### src/rtl/ntt_pkg.sv
// Shared parameters, types and modular-reduction helper for the 8-point NTT controller.
// Latency: n/a (package only).
// Backpressure: n/a (package only).
package ntt_pkg;

    localparam int N    = 8;
    localparam int DW   = 8;
    localparam int MOD  = 17;
    localparam int ROOT = 9;
    localparam int LW   = $clog2(N);

    typedef logic [DW-1:0]   coef_t;
    typedef logic [2*DW-1:0] wide_t;
    typedef logic [LW-1:0]   idx_t;

    typedef enum logic [1:0] {LOAD, COMPUTE, DRAIN} state_t;

    localparam wide_t MOD_W  = wide_t'(MOD);
    localparam coef_t ROOT_C = coef_t'(ROOT);
    localparam idx_t  LAST   = idx_t'(N - 1);

    // Reduce a double-width value into [0, MOD); the result always fits in DW bits.
    function automatic coef_t mod_red(input wide_t v);
        return coef_t'(v % MOD_W);
    endfunction

endpackage

### src/rtl/ntt_seq_ctrl_if.sv
// Input and output coefficient streams plus the busy flag of the NTT controller.
// Latency: n/a (wiring only).
// Backpressure: in_ready gates the input stream, out_ready stalls the output stream.
interface ntt_seq_ctrl_if;
    import ntt_pkg::*;

    coef_t in_data;
    logic  in_valid;
    logic  in_ready;
    coef_t out_data;
    logic  out_valid;
    logic  out_last;
    logic  out_ready;
    logic  busy;

    // Producer/consumer side that talks to the controller.
    modport master (
        output in_data, in_valid, out_ready,
        input  in_ready, out_data, out_valid, out_last, busy
    );

    // Controller side.
    modport slave (
        input  in_data, in_valid, out_ready,
        output in_ready, out_data, out_valid, out_last, busy
    );

endinterface

### src/rtl/mod_mul.sv
// Combinational modular multiplier: p = a*b mod MOD.
// Latency: 0 cycles (pure combinational, full 2*DW-bit product reduced in place).
// Backpressure: none.
module mod_mul
    import ntt_pkg::*;
(
    input  coef_t a,
    input  coef_t b,
    output coef_t p
);

    assign p = mod_red(wide_t'(a) * wide_t'(b));

endmodule

### src/rtl/ntt_seq_ctrl.sv
// 8-point NTT sequencer: load N coefficients, run N*N MAC cycles on one shared multiplier, stream N results.
// Latency: last input accepted at edge t -> first out_valid at edge t+N*N+1.
// Backpressure: in_ready only in LOAD; out_ready low freezes out_data/out_valid with no loss or reorder.
module ntt_seq_ctrl
    import ntt_pkg::*;
(
    input  logic          clk,
    input  logic          rst,
    ntt_seq_ctrl_if.slave bus
);

    state_t state;
    state_t state_nxt;

    idx_t  lcnt;
    idx_t  j;
    idx_t  k;
    idx_t  ocnt;
    idx_t  ocnt_inc;
    coef_t x [N];
    coef_t y [N];
    coef_t acc;
    coef_t w;
    coef_t wk;
    coef_t out_data_q;
    logic  out_valid_q;
    logic  out_last_q;
    logic  busy_q;
    logic  in_ready_c;

    coef_t mac_p;
    coef_t tw_a;
    coef_t tw_b;
    coef_t tw_p;
    coef_t acc_nxt;
    logic  in_fire;
    logic  out_fire;
    logic  row_end;

    assign in_fire  = bus.in_valid && (state == LOAD);
    assign out_fire = out_valid_q && bus.out_ready;
    assign row_end  = (j == LAST);
    assign ocnt_inc = ocnt + 1'b1;

    // MAC path: x[j]*w accumulated, reduced before it is registered.
    mod_mul u_mac (
        .a (x[j]),
        .b (w),
        .p (mac_p)
    );
    assign acc_nxt = mod_red(wide_t'(acc) + wide_t'(mac_p));

    // Twiddle path: advances w by wk inside a row; at row end the same
    // multiplier steps the row twiddle wk by ROOT instead.
    assign tw_a = row_end ? wk : w;
    assign tw_b = row_end ? ROOT_C : wk;
    mod_mul u_tw (
        .a (tw_a),
        .b (tw_b),
        .p (tw_p)
    );

    assign bus.in_ready  = in_ready_c;
    assign bus.out_data  = out_data_q;
    assign bus.out_valid = out_valid_q;
    assign bus.out_last  = out_last_q;
    assign bus.busy      = busy_q;

    // State register.
    always_ff @(posedge clk) begin
        if (rst) state <= LOAD;
        else     state <= state_nxt;
    end

    // Next-state decode and input-side ready.
    always_comb begin
        state_nxt  = state;
        in_ready_c = 1'b0;
        case (state)
            LOAD: begin
                in_ready_c = 1'b1;
                if (bus.in_valid && (lcnt == LAST)) state_nxt = COMPUTE;
            end
            COMPUTE: begin
                if (row_end && (k == LAST)) state_nxt = DRAIN;
            end
            DRAIN: begin
                if (out_fire && (ocnt == LAST)) state_nxt = LOAD;
            end
            default: state_nxt = LOAD;
        endcase
    end

    // Datapath: coefficient capture, MAC/twiddle sequencing and result drain.
    always_ff @(posedge clk) begin
        if (rst) begin
            lcnt        <= '0;
            j           <= '0;
            k           <= '0;
            ocnt        <= '0;
            acc         <= '0;
            w           <= '0;
            wk          <= '0;
            out_data_q  <= '0;
            out_valid_q <= 1'b0;
            out_last_q  <= 1'b0;
            busy_q      <= 1'b0;
            for (int i = 0; i < N; i++) begin
                x[i] <= '0;
                y[i] <= '0;
            end
        end else begin
            case (state)
                LOAD: begin
                    if (in_fire) begin
                        x[lcnt] <= mod_red(wide_t'(bus.in_data));
                        busy_q  <= 1'b1;
                        lcnt    <= lcnt + 1'b1;
                        if (lcnt == LAST) begin
                            k   <= '0;
                            j   <= '0;
                            acc <= '0;
                            wk  <= coef_t'(1);
                            w   <= coef_t'(1);
                        end
                    end
                end
                COMPUTE: begin
                    if (row_end) begin
                        y[k] <= acc_nxt;
                        acc  <= '0;
                        j    <= '0;
                        k    <= k + 1'b1;
                        wk   <= tw_p;
                        w    <= coef_t'(1);
                    end else begin
                        acc <= acc_nxt;
                        w   <= tw_p;
                        j   <= j + 1'b1;
                    end
                end
                DRAIN: begin
                    if (!out_valid_q) begin
                        // First cycle in DRAIN presents y[0] from the result buffer.
                        out_valid_q <= 1'b1;
                        out_data_q  <= y[ocnt];
                        out_last_q  <= (ocnt == LAST);
                    end else if (bus.out_ready) begin
                        if (ocnt == LAST) begin
                            out_valid_q <= 1'b0;
                            out_last_q  <= 1'b0;
                            ocnt        <= '0;
                            lcnt        <= '0;
                            busy_q      <= 1'b0;
                        end else begin
                            ocnt       <= ocnt_inc;
                            out_data_q <= y[ocnt_inc];
                            out_last_q <= (ocnt_inc == LAST);
                        end
                    end
                end
                default: ;
            endcase
        end
    end

endmodule
### src/flat_wrapper.sv
// flat-port wrapper written by rule: the top's interface ports become plain ports
module ntt_seq_ctrl_flat import ntt_pkg::*;
  (clk, rst, bus_in_data, bus_in_valid, bus_out_ready, bus_in_ready, bus_out_data, bus_out_valid, bus_out_last, bus_busy);
  ntt_seq_ctrl_if bus_i ();
  input  logic clk;
  input  logic rst;
  input wire logic [$bits(bus_i.in_data)-1:0] bus_in_data;
  input wire logic [$bits(bus_i.in_valid)-1:0] bus_in_valid;
  input wire logic [$bits(bus_i.out_ready)-1:0] bus_out_ready;
  output wire logic [$bits(bus_i.in_ready)-1:0] bus_in_ready;
  output wire logic [$bits(bus_i.out_data)-1:0] bus_out_data;
  output wire logic [$bits(bus_i.out_valid)-1:0] bus_out_valid;
  output wire logic [$bits(bus_i.out_last)-1:0] bus_out_last;
  output wire logic [$bits(bus_i.busy)-1:0] bus_busy;
  assign bus_i.in_data = bus_in_data;
  assign bus_i.in_valid = bus_in_valid;
  assign bus_i.out_ready = bus_out_ready;
  assign bus_in_ready = bus_i.in_ready;
  assign bus_out_data = bus_i.out_data;
  assign bus_out_valid = bus_i.out_valid;
  assign bus_out_last = bus_i.out_last;
  assign bus_busy = bus_i.busy;
  ntt_seq_ctrl u_core (.clk(clk), .rst(rst), .bus(bus_i));
endmodule
### config.mk
export PLATFORM = asap7
export DESIGN_NAME = ntt_seq_ctrl_flat
export DESIGN_NICKNAME = d
export VERILOG_FILES = /design/src/rtl/ntt_pkg.sv /design/src/rtl/ntt_seq_ctrl_if.sv /design/src/rtl/mod_mul.sv /design/src/rtl/ntt_seq_ctrl.sv /design/src/flat_wrapper.sv
export SDC_FILE = /design/constraint.sdc
export NUM_CORES = 1
export LEC_CHECK = 0
export BUFFER_PORTS_ARGS = -buffer_cell BUFx4_ASAP7_75t_R
export CAP_MARGIN = 5
export CORE_UTILIZATION = 55
export CORNER = BC
export DETAILED_ROUTE_END_ITERATION = 6
export PLACE_DENSITY = 0.76
export SYNTH_ARGS = -nofsm -noshare
export SYNTH_HDL_FRONTEND = slang
export SYNTH_HIERARCHICAL = 1
export SYNTH_MINIMUM_KEEP_SIZE = 0
export SYNTH_SLANG_ARGS = --single-unit
export TNS_END_PERCENT = 10
### constraint.sdc
# times in ps, capacitances in fF
create_clock -name clk -period 1600 [get_ports clk]
set_input_delay 240 -clock clk [delete_from_list [all_inputs] [get_ports clk]]
set_output_delay 240 -clock clk [all_outputs]
set_load 3 [all_outputs]
==> results.md, run 1 <==
- CP Launch Type: flip-flop
- Std cell rows: 80
- Warnings from Yosys: 35
- GRT Resource Usage Total: 10.2%
- Via/cell ratio: about 8
- Crit-path max FO: 22
- CP Capture Type: flip-flop
- Final Cell Area: around 270 um2
- Int Pwr: 0.273 mW
- Fin crit share: between 90% and 100%
- Clock sinks: around 130
- Min Tclk post-route: ~1600 ps
- Top Metal Used: M5
- R2R cell count: 61
- Slew Viols, Final: 0
- CP required: 1646 ps
- Syn avg cell area: approximately 0.11 um2
- Vias post-DR: between 15000 and 20000
- Mapped Cells: between 2000 and 2500
- Comb pwr share: roughly a tenth
- CTS root buffer: BUFx8
- Reg power frac: a little over a third
- Status: finished, final reports clean
- Share of cells above drive strength 1: about 37%
- Worst R2R End: u_core/y[2][1]
- Layout Nets: 2373
- Synthesized cell area: between 200 and 300 um2
- Drt first pass iters: 7
- Synth Flop Type: DFFHQNx1
- Yosys reg bits: roughly 130
- Post-DP Area: ~260 um2
- Peak VDD IR: just under 0.9 mV
- Vias in the first global route: between 15000 and 20000
- Hold WC Path Type: flip-flop to flip-flop
- DR DRC count: 0
- Slew @ Worst Pin: around 260 ps
- Clock network fraction of design power: 54.8%
- WL M4: roughly 340 um
- Netlist cell types: 54
- Area grow syn2layout: 3.46%
- DR WL M3: 2630 um
- Critical Path AT: roughly 1600 ps
- Critical path type: flip-flop to flip-flop
- Reg2Reg Setup Slack: ~37 ps
- CP max-delay cell: DFFHQNx2
- Port-buffer cells: 20
- Worst slew margin: 18.3%
- Pwr Total: roughly 0.36 mW
- Most common cell after layout, fill and taps aside: INVx1
- Switching Share: between 20% and 30%
- Starting Density: a little under three fifths
- Starting DRT DRC Count: 440
- Power density over the cells: around 1300 nW/um2
- Asr flop ratio synth: 0%
- Leak: approximately 220 nW
- Cts bufs inserted: 17
- Routed WL: 4840 um
- Die ar.: 567 um2
- Routability cong.: a little under 0.6
- Register area share after synthesis: between 10 and 15%
- Net switching power: roughly 0.085 mW
- Remaining global-route overflow: 0
- Largest net degree at the start of global routing: between 50 and 60
- Hold buffer count at CTS: 0
- CTS tree: built
- I/O pin cnt: 24
- Core area: around 470 um2
- DR WL/cell: 1.96 um
- Die Span X: about 24 um
- Dpl hpwl: about 3800 um
- Reg clk slew, reported paths: between 9 and 10 ps
- Worst setup endpoint: u_core/y[2][1]
- Final setup violation count: 0
- Die height: 23.8 um
- Largest stage delay on the critical path: between 40 and 50 ps
- Clock skew: ~7.5 ps
- Clk buf depth: 2
- M2 wire length: between 1500 and 2000 um
- Global-route wire length before repair: roughly 8100 um
- H-tree depth: 4
- Final hold violations: 0
- Max-Cap Viols: 0
- HP Start: u_core/y[0][4]
- ANT nets after route: 0
- Antenna Cells: 0
- Clk Latency, worst-skew pair: roughly 60 ps
- Maximum clock rate: around 0.64 GHz
- Hold WS: about 47 ps
- Most frequent cells in the layout: INVx1 (270), AND2x2 (232), AO21x1 (181), NAND2x1 (172), OA21x2 (134)
## kinds of logic after synthesis
group                    count (synthesis)  synth area share, %
AO/OA/AOI/OAI                          718                 32.3
XOR/XNOR                               142                 8.75
adder cells (fa/ha/maj)                 93                 6.56
buffers and inverters                  382                 8.18
flip-flops                             129                 14.4
other                                    3               0.0502
AND/OR/NAND/NOR                        845                 29.8
## worst min-delay path by stage
stage                endpoint  slack [ps]  cells after the start
2_1_floorplan  u_core/x[6][0]          45                      2
6_report       u_core/y[0][4]          47                      2
3_5_place_dp   u_core/y[0][4]          47                      2
3_3_place_gp   u_core/x[6][2]          46                      2
4_1_cts        u_core/y[0][4]          47                      2
5_1_grt        u_core/x[6][2]          48                      2
## sequential cells by signal (all words and copies together) (netlist names), named ones only
register	count
u_core/bus.busy	1
u_core/acc	5
u_core/state	2
u_core/bus.out_data	5
u_core/x	40
u_core/bus.out_last	1
u_core/bus.out_valid	1
u_core/ocnt	3
u_core/wk	8
u_core/k	3
u_core/w	8
u_core/lcnt	3
u_core/j	3
u_core/y	40
## worst max-delay path, delay by kind of cell, from the launching register on
| kind | cells | cell delay (ps) |
|---|---|---|
| and+or+nand+nor | 19 | 464 |
| buffers and inverters | 6 | 96 |
| AOI/OAI and AO/OA | 23 | 582 |
| adders and majority gates | 6 | 140 |
| xor gates and xnor gates | 7 | 200 |
| DFF | 1 | 48 |
## stage by stage
step	cells	setup TNS, ps	worst slack, ps	utilization (%)
2_1_floorplan	2336	0	18.7	-
3_3_place_gp	2412	0	7.55	55.4
3_5_place_dp	2412	-372	-15.7	55.4
4_1_cts	2452	0	9.86	57.3
5_1_grt	2465	-7.66	-2.00	57.6
6_report	2465	0	36.7	57.6
## power by group through the flow
stage               Combinational (mW)  Clock [mW]  Sequential (mW)
finish                          0.0373       0.197            0.125
global route                    0.0389       0.201            0.125
CTS                             0.0367       0.197            0.125
detailed placement              0.0365           0            0.128
global placement                0.0362           0            0.128
floorplan                       0.0342           0            0.128
## cell type report
type / count / area [um2]
well taps: 160 / 4.67
tie cells: 27 / 1.18
clock buffers: 24 / 7.32
flip-flops and latches: 129 / 37.6
multi-input cells: 1798 / 203
clock inverters: 7 / 0.846
repair buffers: 46 / 4.37
fillers: 2371 / 199
inverters: 274 / 12.1
## Yosys cell counts (11+ instances only)
library cell | count | area (um2)
BUFx2 | 84 | 6.12
XOR2x2 | 35 | 5.61
AOI21x1 | 61 | 7.12
AO211x2 | 21 | 4.90
AND4x1 | 21 | 2.14
AO31x2 | 11 | 2.57
AO221x1 | 18 | 2.62
AO32x1 | 23 | 2.68
NOR2x1 | 58 | 5.07
MAJx2 | 25 | 3.28
AOI211x1 | 15 | 2.62
OAI21x1 | 89 | 10.4
OA31x2 | 17 | 3.72
BUFx6f | 16 | 2.33
OR5x1 | 13 | 1.52
INVx1 | 270 | 11.8
AND2x2 | 232 | 20.3
OR4x1 | 27 | 2.76
NOR3x1 | 12 | 1.92
AO22x1 | 11 | 1.44
OA21x2 | 134 | 13.7
OR3x1 | 129 | 11.3
OA211x2 | 98 | 11.4
NAND2x1 | 173 | 15.1
DFFHQNx1 | 129 | 37.6
AO21x1 | 183 | 16.0
AND3x1 | 91 | 7.96
FAx1 | 68 | 13.9
OR2x2 | 48 | 4.20
XNOR2x2 | 99 | 15.9
## routing by layer
layer  GRT usage [%]  vias to the layer above
M2              23.3                    10900
M1                 -                     7821
M4              1.22                       31
M3              23.3                      944
M5             0.934                        0
M7                 0                        -
M6                 0                        0
## what timing repair did
item | CTS | global route
pin swaps | 5 | 12
setup buffers | 9 | 13
hold endpoints to repair | 0 | 0
gates resized for setup | 2 | 4
endpoints found under the setup margin | 36 | 42
No activity file was read; power rests on OpenSTA's default activity.
==> run 2, diff against run 1 <==
--- a/config.mk
+++ b/config.mk
@@ -7,10 +7,10 @@
 export LEC_CHECK = 0
 export BUFFER_PORTS_ARGS = -buffer_cell BUFx4_ASAP7_75t_R
 export CAP_MARGIN = 5
-export CORE_UTILIZATION = 55
+export CORE_UTILIZATION = 45
 export CORNER = BC
 export DETAILED_ROUTE_END_ITERATION = 6
-export PLACE_DENSITY = 0.76
+export REMOVE_ABC_BUFFERS = 1
 export SYNTH_ARGS = -nofsm -noshare
 export SYNTH_HDL_FRONTEND = slang
 export SYNTH_HIERARCHICAL = 1
==> run 2 against run 1 <==
Effect of this change:
- clock power is essentially flat
- non-clock buffer count grew 3
- sequential cell count unchanged
- clock skew grew 0.83 ps
- count of clock-buffer cells in the layout increased by 1
- final cell count is 0.89% higher
- global-route usage shrank 1.5 points
- die area up 20%
- core utilization is 11 points lower
- sequential share of layout area is 0.054 points lower
- total power up 0.28%
- largest cell class unchanged
==> results.md, run 2 (synthesis results as in run 1) <==
- Reg power frac: 34.7% (about the same)
- Std cell rows: 89 (+11%)
- Status: finished, final reports clean
- DR WL M3: 2630 um (-0.15%)
- Vias post-DR: 19600 (-0.092%)
- Comb pwr share: 10.5% (about the same)
- Worst R2R End: u_core/y[2][1]
- Reg clk slew, reported paths: 10 ps (about the same)
- Max-Cap Viols: 0 (unchanged)
- CP Capture Type: flip-flop
- CP max-delay cell: DFFHQNx2
- Hold WC Path Type: flip-flop to flip-flop
- M2 wire length: 2050 um (+11%)
- Die height: 26.1 um (+9.7%)
- Worst slew margin: 17.6% (-0.76 points)
- GRT Resource Usage Total: 8.69% (-1.5 points)
- WL M4: 252 um (-25%)
- Int Pwr: 0.274 mW (+0.26%)
- Critical Path AT: 1602 ps (-8 ps)
- Fin crit share: 97.1% (-0.57 points)
- Antenna Cells: 0 (unchanged)
- Min Tclk post-route: 1554 ps (-9.08 ps)
- Cts bufs inserted: 17 (unchanged)
- Dpl hpwl: 3900 um (+3.5%)
- Layout Nets: 2376 (+0.13%)
- Largest regs: u_core/x x40, u_core/y x40
- Slew Viols, Final: 0 (unchanged)
- I/O pin cnt: 24 (unchanged)
- Most frequent cells in the layout: INVx1 (270), AND2x2 (232), AO21x1 (181), NAND2x1 (172), OA21x2 (134)
- Pwr Total: 0.360 mW (+0.28%)
- CP Launch Type: flip-flop
- DR DRC count: 0 (unchanged)
- DR WL/cell: 2.00 um (+1.7%)
- Clk buf depth: 2 (unchanged)
- CTS root buffer: BUFx8
- Hold endpoint: u_core/y[7][4]
- Starting Density: 45.2% (-10 points)
- Core area: 579 um2 (+23%)
- Leak: 217 nW (+0.15%)
- Die ar.: 682 um2 (+20%)
- Via/cell ratio: 7.90 (-0.98%)
- Peak VDD IR: 0.994 mV (+12%)
- Place WS: -9.29 ps (+6.40 ps)
- Global-route wire length before repair: 8190 um (+0.77%)
- Hold buffer count at CTS: 0 (unchanged)
- R2R cell count: 63 (+3.3%)
- Die Span X: 26.1 um (+9.7%)
- CP most frequent cell: OA21x2
- Remaining global-route overflow: 0 (unchanged)
- Routed WL: 4970 um (+2.6%)
- Starting DRT DRC Count: 454 (+3.2%)
- Clock skew: 8.34 ps (+0.832 ps)
- Final setup violation count: 0 (unchanged)
- CP required: 1648 ps (about the same)
- Net switching power: 0.0853 mW (+0.33%)
- Drt first pass iters: 4 (-3)
- Area grow syn2layout: 3.87%
- Crit-path max FO: 20 (-9.1%)
- Clock sinks: 129 (unchanged)
- Clk Latency, worst-skew pair: 60 ps (about the same)
- Share of cells above drive strength 1: 37.0% (+0.20 points)
- Largest stage delay on the critical path: 48 ps (about the same)
- Reg2Reg Setup Slack: 46 ps (+9 ps)
- Cell depth of the worst hold path: 2 (unchanged)
- Final Util: 47.0% (-11 points)
- Largest net degree at the start of global routing: 59 (+13%)
- H-tree depth: 4 (unchanged)
- Final hold violations: 0 (unchanged)
- Critical path type: flip-flop to flip-flop
- Power density over the cells: 1320 nW/um2 (-0.12%)
- Clock network fraction of design power: 54.7% (about the same)
- ANT nets after route: 0 (unchanged)
- Worst setup margin: 45.8 ps (+9.08 ps)
- HP Start: u_core/y[7][4]
- Port-buffer cells: 20 (unchanged)
- Switching Share: 23.7% (about the same)
- Maximum clock rate: 0.643 GHz (+0.58%)
- Most common cell after layout, fill and taps aside: INVx1
- CTS tree: built
- Setup TNS Final: 0 ps (unchanged)
- Routability cong.: 0.594 (+2.6%)
- Slew @ Worst Pin: 264 ps (+2.43 ps)
- RSZ-0062 raised after global routing: no
- Vias in the first global route: 17900 (-2.3%)
## run 2: cell types whose count changed in the layout (fill, tap and decap cells not counted)
cell and delta:
AND5x1 -1, AND5x2 +1, BUFx2 +2, BUFx3 +2
BUFx4f -1, BUFx6f +1, OR4x1 -1, OR4x2 +1
## run 2: worst max path at each step
| stage | slack [ps] | to | depth (start not counted) |
|---|---|---|---|
| floorplan | 8 | u_core/y[1][1] | 60 |
| global placement | 8 | u_core/y[2][0] | 61 |
| detailed placement | -9 | u_core/y[0][0] | 58 |
| CTS | 3 | u_core/y[2][0] | 61 |
| global route | 2 | u_core/y[3][1] | 63 |
| finish | 46 | u_core/y[2][1] | 63 |
## run 2: worst max-delay path: cells and delay by family (launching register included)
family	cells	cell delay (ps)
AO/OA/AOI/OAI	24	586
flip-flops	1	48
adder cells (fa/ha/maj)	6	156
buffers and inverters	6	109
XOR/XNOR	7	180
AND/OR/NAND/NOR	20	445
## run 2: what timing repair did
action	CTS	global route
gates resized for setup	2	6
setup buffers	2	21
pin swaps	1	15
setup endpoints to repair	26	45
endpoints found under the hold margin	0	0
## run 2: cell type report
class | count | area (um2)
fillers | 3064 | 307
multi-input cells | 1798 | 203
flip-flops and latches | 129 | 37.6
inverters | 274 | 12.1
clock buffers | 25 | 7.35
well taps | 178 | 5.19
repair buffers | 49 | 4.69
tie cells | 27 | 1.18
clock inverters | 7 | 0.846
## run 2: per-stage QoR
step,cells,hold slack [ps],instance area [um2]
2_1_floorplan,2228,44.6,253
3_3_place_gp,2432,46.1,261
3_5_place_dp,2432,46.3,261
4_1_cts,2466,46.7,270
5_1_grt,2487,47.9,272
6_report,2487,46.5,272
## run 2: per-layer routing
layer | track usage, % | up-vias | part of all wire (%)
M7 | 0 | - | 0
M6 | 0 | 0 | 0
M5 | 1.07 | 0 | 0.81
M4 | 1.03 | 43 | 5.1
M3 | 19.1 | 784 | 53
M2 | 20.5 | 11000 | 41
M1 | - | 7828 | -
## run 2: power groups by stage
stage	combinational [mW]	clock (mW)	sequential [mW]
2_1_floorplan	0.0296	0	0.128
3_3_place_gp	0.0368	0	0.128
3_5_place_dp	0.0370	0	0.128
4_1_cts	0.0371	0.199	0.125
5_1_grt	0.0397	0.203	0.125
6_report	0.0379	0.197	0.125
==> run 3, diff against run 2 <==
--- a/config.mk
+++ b/config.mk
@@ -7,9 +7,10 @@
 export LEC_CHECK = 0
 export BUFFER_PORTS_ARGS = -buffer_cell BUFx4_ASAP7_75t_R
 export CAP_MARGIN = 5
-export CORE_UTILIZATION = 45
+export CORE_UTILIZATION = 58
 export CORNER = BC
 export DETAILED_ROUTE_END_ITERATION = 6
+export PLACE_DENSITY = 0.79
 export REMOVE_ABC_BUFFERS = 1
 export SYNTH_ARGS = -nofsm -noshare
 export SYNTH_HDL_FRONTEND = slang
==> run 3 against run 2 <==
Effect of this change:
- count of clock-buffer cells in the layout is 1 lower
- via count increased by 1.4%
- register-to-register slack lost 3 ps
- critical path type unchanged
- highest routed layer unchanged
==> results.md, run 3 (synthesis results as in run 1) <==
- Largest net degree at the start of global routing: 61 (+3.4%)
- Worst setup endpoint: u_core/y[3][1]
- Critical Path AT: 1610 ps (+8 ps)
- DR WL/cell: 1.95 um (-2.4%)
- Cells after DPL: 2411 (-0.86%)
- CTS root buffer: BUFx4
- H-tree depth: 4 (unchanged)
- Clk Latency, worst-skew pair: 63 ps (+2 ps)
- Register area: 37.6 um2 (unchanged)
- Die ar.: 540 um2 (-21%)
- Via/cell ratio: 8.09 (+2.5%)
- Port-buffer cells: 20 (unchanged)
- Int Pwr: 0.237 mW (-14%)
- Power density over the cells: 1170 nW/um2 (-12%)
- R2R cell count: 62 (-1.6%)
- Antenna Cells: 0 (unchanged)
- Min Tclk post-route: 1558 ps (+3.50 ps)
- Peak VDD IR: 0.853 mV (-14%)
- Clk buf depth: 2 (unchanged)
- Reg power frac: 39.7% (+5.0 points)
- RSZ-0062 raised after global routing: no
- Reg2Reg Setup Slack: 42 ps (-3 ps)
- Worst R2R End: u_core/y[3][1]
- Clock sinks: 129 (unchanged)
- Max-Cap Viols: 0 (unchanged)
- Starting DRT DRC Count: 500 (+10%)
- Setup TNS Final: 0 ps (unchanged)
- Worst slew margin: 19.2% (+1.6 points)
- Share of cells above drive strength 1: 36.9% (-0.13 points)
- Hold WS: 46.4 ps (-0.163 ps)
- Worst setup margin: 42.3 ps (-3.50 ps)
- Slew @ Worst Pin: 259 ps (-5.05 ps)
- Vias post-DR: 19900 (+1.4%)
- Slew Viols, Final: 0 (unchanged)
- Post-route insts no fill: 2462 (-1.0%)
- Leak: 214 nW (-1.3%)
- Switching Share: 24.4% (+0.69 points)
- Status: finished, final reports clean
- Critical path type: flip-flop to flip-flop
- Crit-path max FO: 20 (unchanged)
- Place WS: -15.6 ps (-6.27 ps)
- Final setup violation count: 0 (unchanged)
- Cts bufs inserted: 17 (unchanged)
- Largest regs: u_core/x x40, u_core/y x40
- GRT Resource Usage Total: 10.6% (+1.9 points)
- Starting Density: 58.7% (+13 points)
- Hold WC Path Type: flip-flop to flip-flop
- Die height: 23.2 um (-11%)
- Pwr Total: 0.313 mW (-13%)
- Clock network fraction of design power: 48.3% (-6.4 points)
- ANT nets after route: 0 (unchanged)
- Clock skew: 4.04 ps (-4.30 ps)
- CP Capture Type: flip-flop
- Vias in the first global route: 18000 (+0.60%)
- Multi-input gate area: 203 um2 (about the same)
- CP max-delay cell: DFFHQNx2
- Final hold violations: 0 (unchanged)
- CP most frequent cell: OA21x2
- Maximum clock rate: 0.642 GHz (-0.22%)
- Fin crit share: 97.4% (+0.22 points)
- Layout Nets: 2373 (-0.13%)
- Net switching power: 0.0766 mW (-10%)
- Area grow syn2layout: 2.60%
- Filler cells: 2273 (-26%)
- Dpl hpwl: 3770 um (-3.2%)
- DR DRC count: 0 (unchanged)
- Largest stage delay on the critical path: 48 ps (about the same)
- Reg clk slew, reported paths: 12 ps (+2 ps)
- I/O pin cnt: 24 (unchanged)
- CP required: 1652 ps (+5 ps)
- Global-route wire length before repair: 8030 um (-2.0%)
- Core area: 446 um2 (-23%)
- Comb pwr share: 12.0% (+1.5 points)
- Routed WL: 4800 um (-3.4%)
- Drt first pass iters: 4 (unchanged)
- Std cell rows: 78 (-12%)
- CTS tree: built
- CP Launch Type: flip-flop
- Most common cell after layout, fill and taps aside: INVx1
- Hold buffer count at CTS: 0 (unchanged)
- Remaining global-route overflow: 0 (unchanged)
- Die Span X: 23.2 um (-11%)
- Routability cong.: 0.594 (+0.13%)
- Most frequent cells in the layout: INVx1 (270), AND2x2 (232), AO21x1 (181), NAND2x1 (172), OA21x2 (134)
## run 3: cell count changes in the layout (fill, tap and decap cells not counted), sizes merged
cell and change:
BUF -4, INV +2, CKINVDC -1
## run 3: worst min-delay path by stage
stage / end / cells past startpoint / start / slack [ps]
2_1_floorplan: u_core/x[6][0] / 2 / u_core/x[6][0] / 45
3_3_place_gp: u_core/x[6][4] / 2 / u_core/x[6][4] / 46
3_5_place_dp: u_core/x[6][1] / 2 / u_core/x[6][1] / 46
4_1_cts: u_core/x[6][1] / 2 / u_core/x[6][1] / 47
5_1_grt: u_core/x[6][1] / 2 / u_core/x[6][1] / 48
6_report: u_core/x[6][4] / 2 / u_core/x[6][4] / 46
## run 3: cell type report
cell class	instances	share of cell area, %
multi-input cells	1798	75.5
well taps	156	1.69
repair buffers	46	1.63
flip-flops and latches	129	14.0
tie cells	27	0.440
clock inverters	8	0.255
inverters	274	4.50
clock buffers	24	1.99
## run 3: critical path: cells and delay by family, from the launching register on
kind	cells	cell delay (ps)
compound gates	25	618
simple gates	19	435
xor+xnor	7	182
fa+ha+maj	6	153
buf+inv	5	93
flops	1	48
## run 3: power groups by stage
stage | Clock, mW | Sequential (mW) | Combinational (mW)
after floorplan | 0 | 0.128 | 0.0296
after global placement | 0 | 0.128 | 0.0363
after CTS | 0.152 | 0.124 | 0.0367
after global routing | 0.156 | 0.124 | 0.0393
after detailed placement | 0 | 0.128 | 0.0366
final | 0.151 | 0.124 | 0.0377
## run 3: what timing repair did
| action | CTS | global route |
|---|---|---|
| setup endpoints to repair | 34 | 45 |
| pin swaps | 5 | 10 |
| setup buffers | 6 | 13 |
| resized for setup | 1 | 8 |
## run 3: per-stage QoR
stage / instance area (um2) / utilization, %
finish: 268 / 60.2
global route: 268 / 60.2
CTS: 267 / 59.9
detailed placement: 261 / 58.5
global placement: 261 / 58.5
floorplan: 253 / -
## run 3: routing by layer
| metal | GRT usage (%) | vias up | routed length (um) |
|---|---|---|---|
| M2 | 26.2 | 10900 | 1880 |
| M7 | 0 | - | 0 |
| M5 | 1.12 | 0 | 32 |
| M6 | 0 | 0 | 0 |
| M3 | 22.4 | 1129 | 2460 |
| M1 | - | 7824 | - |
| M4 | 1.37 | 39 | 431 |
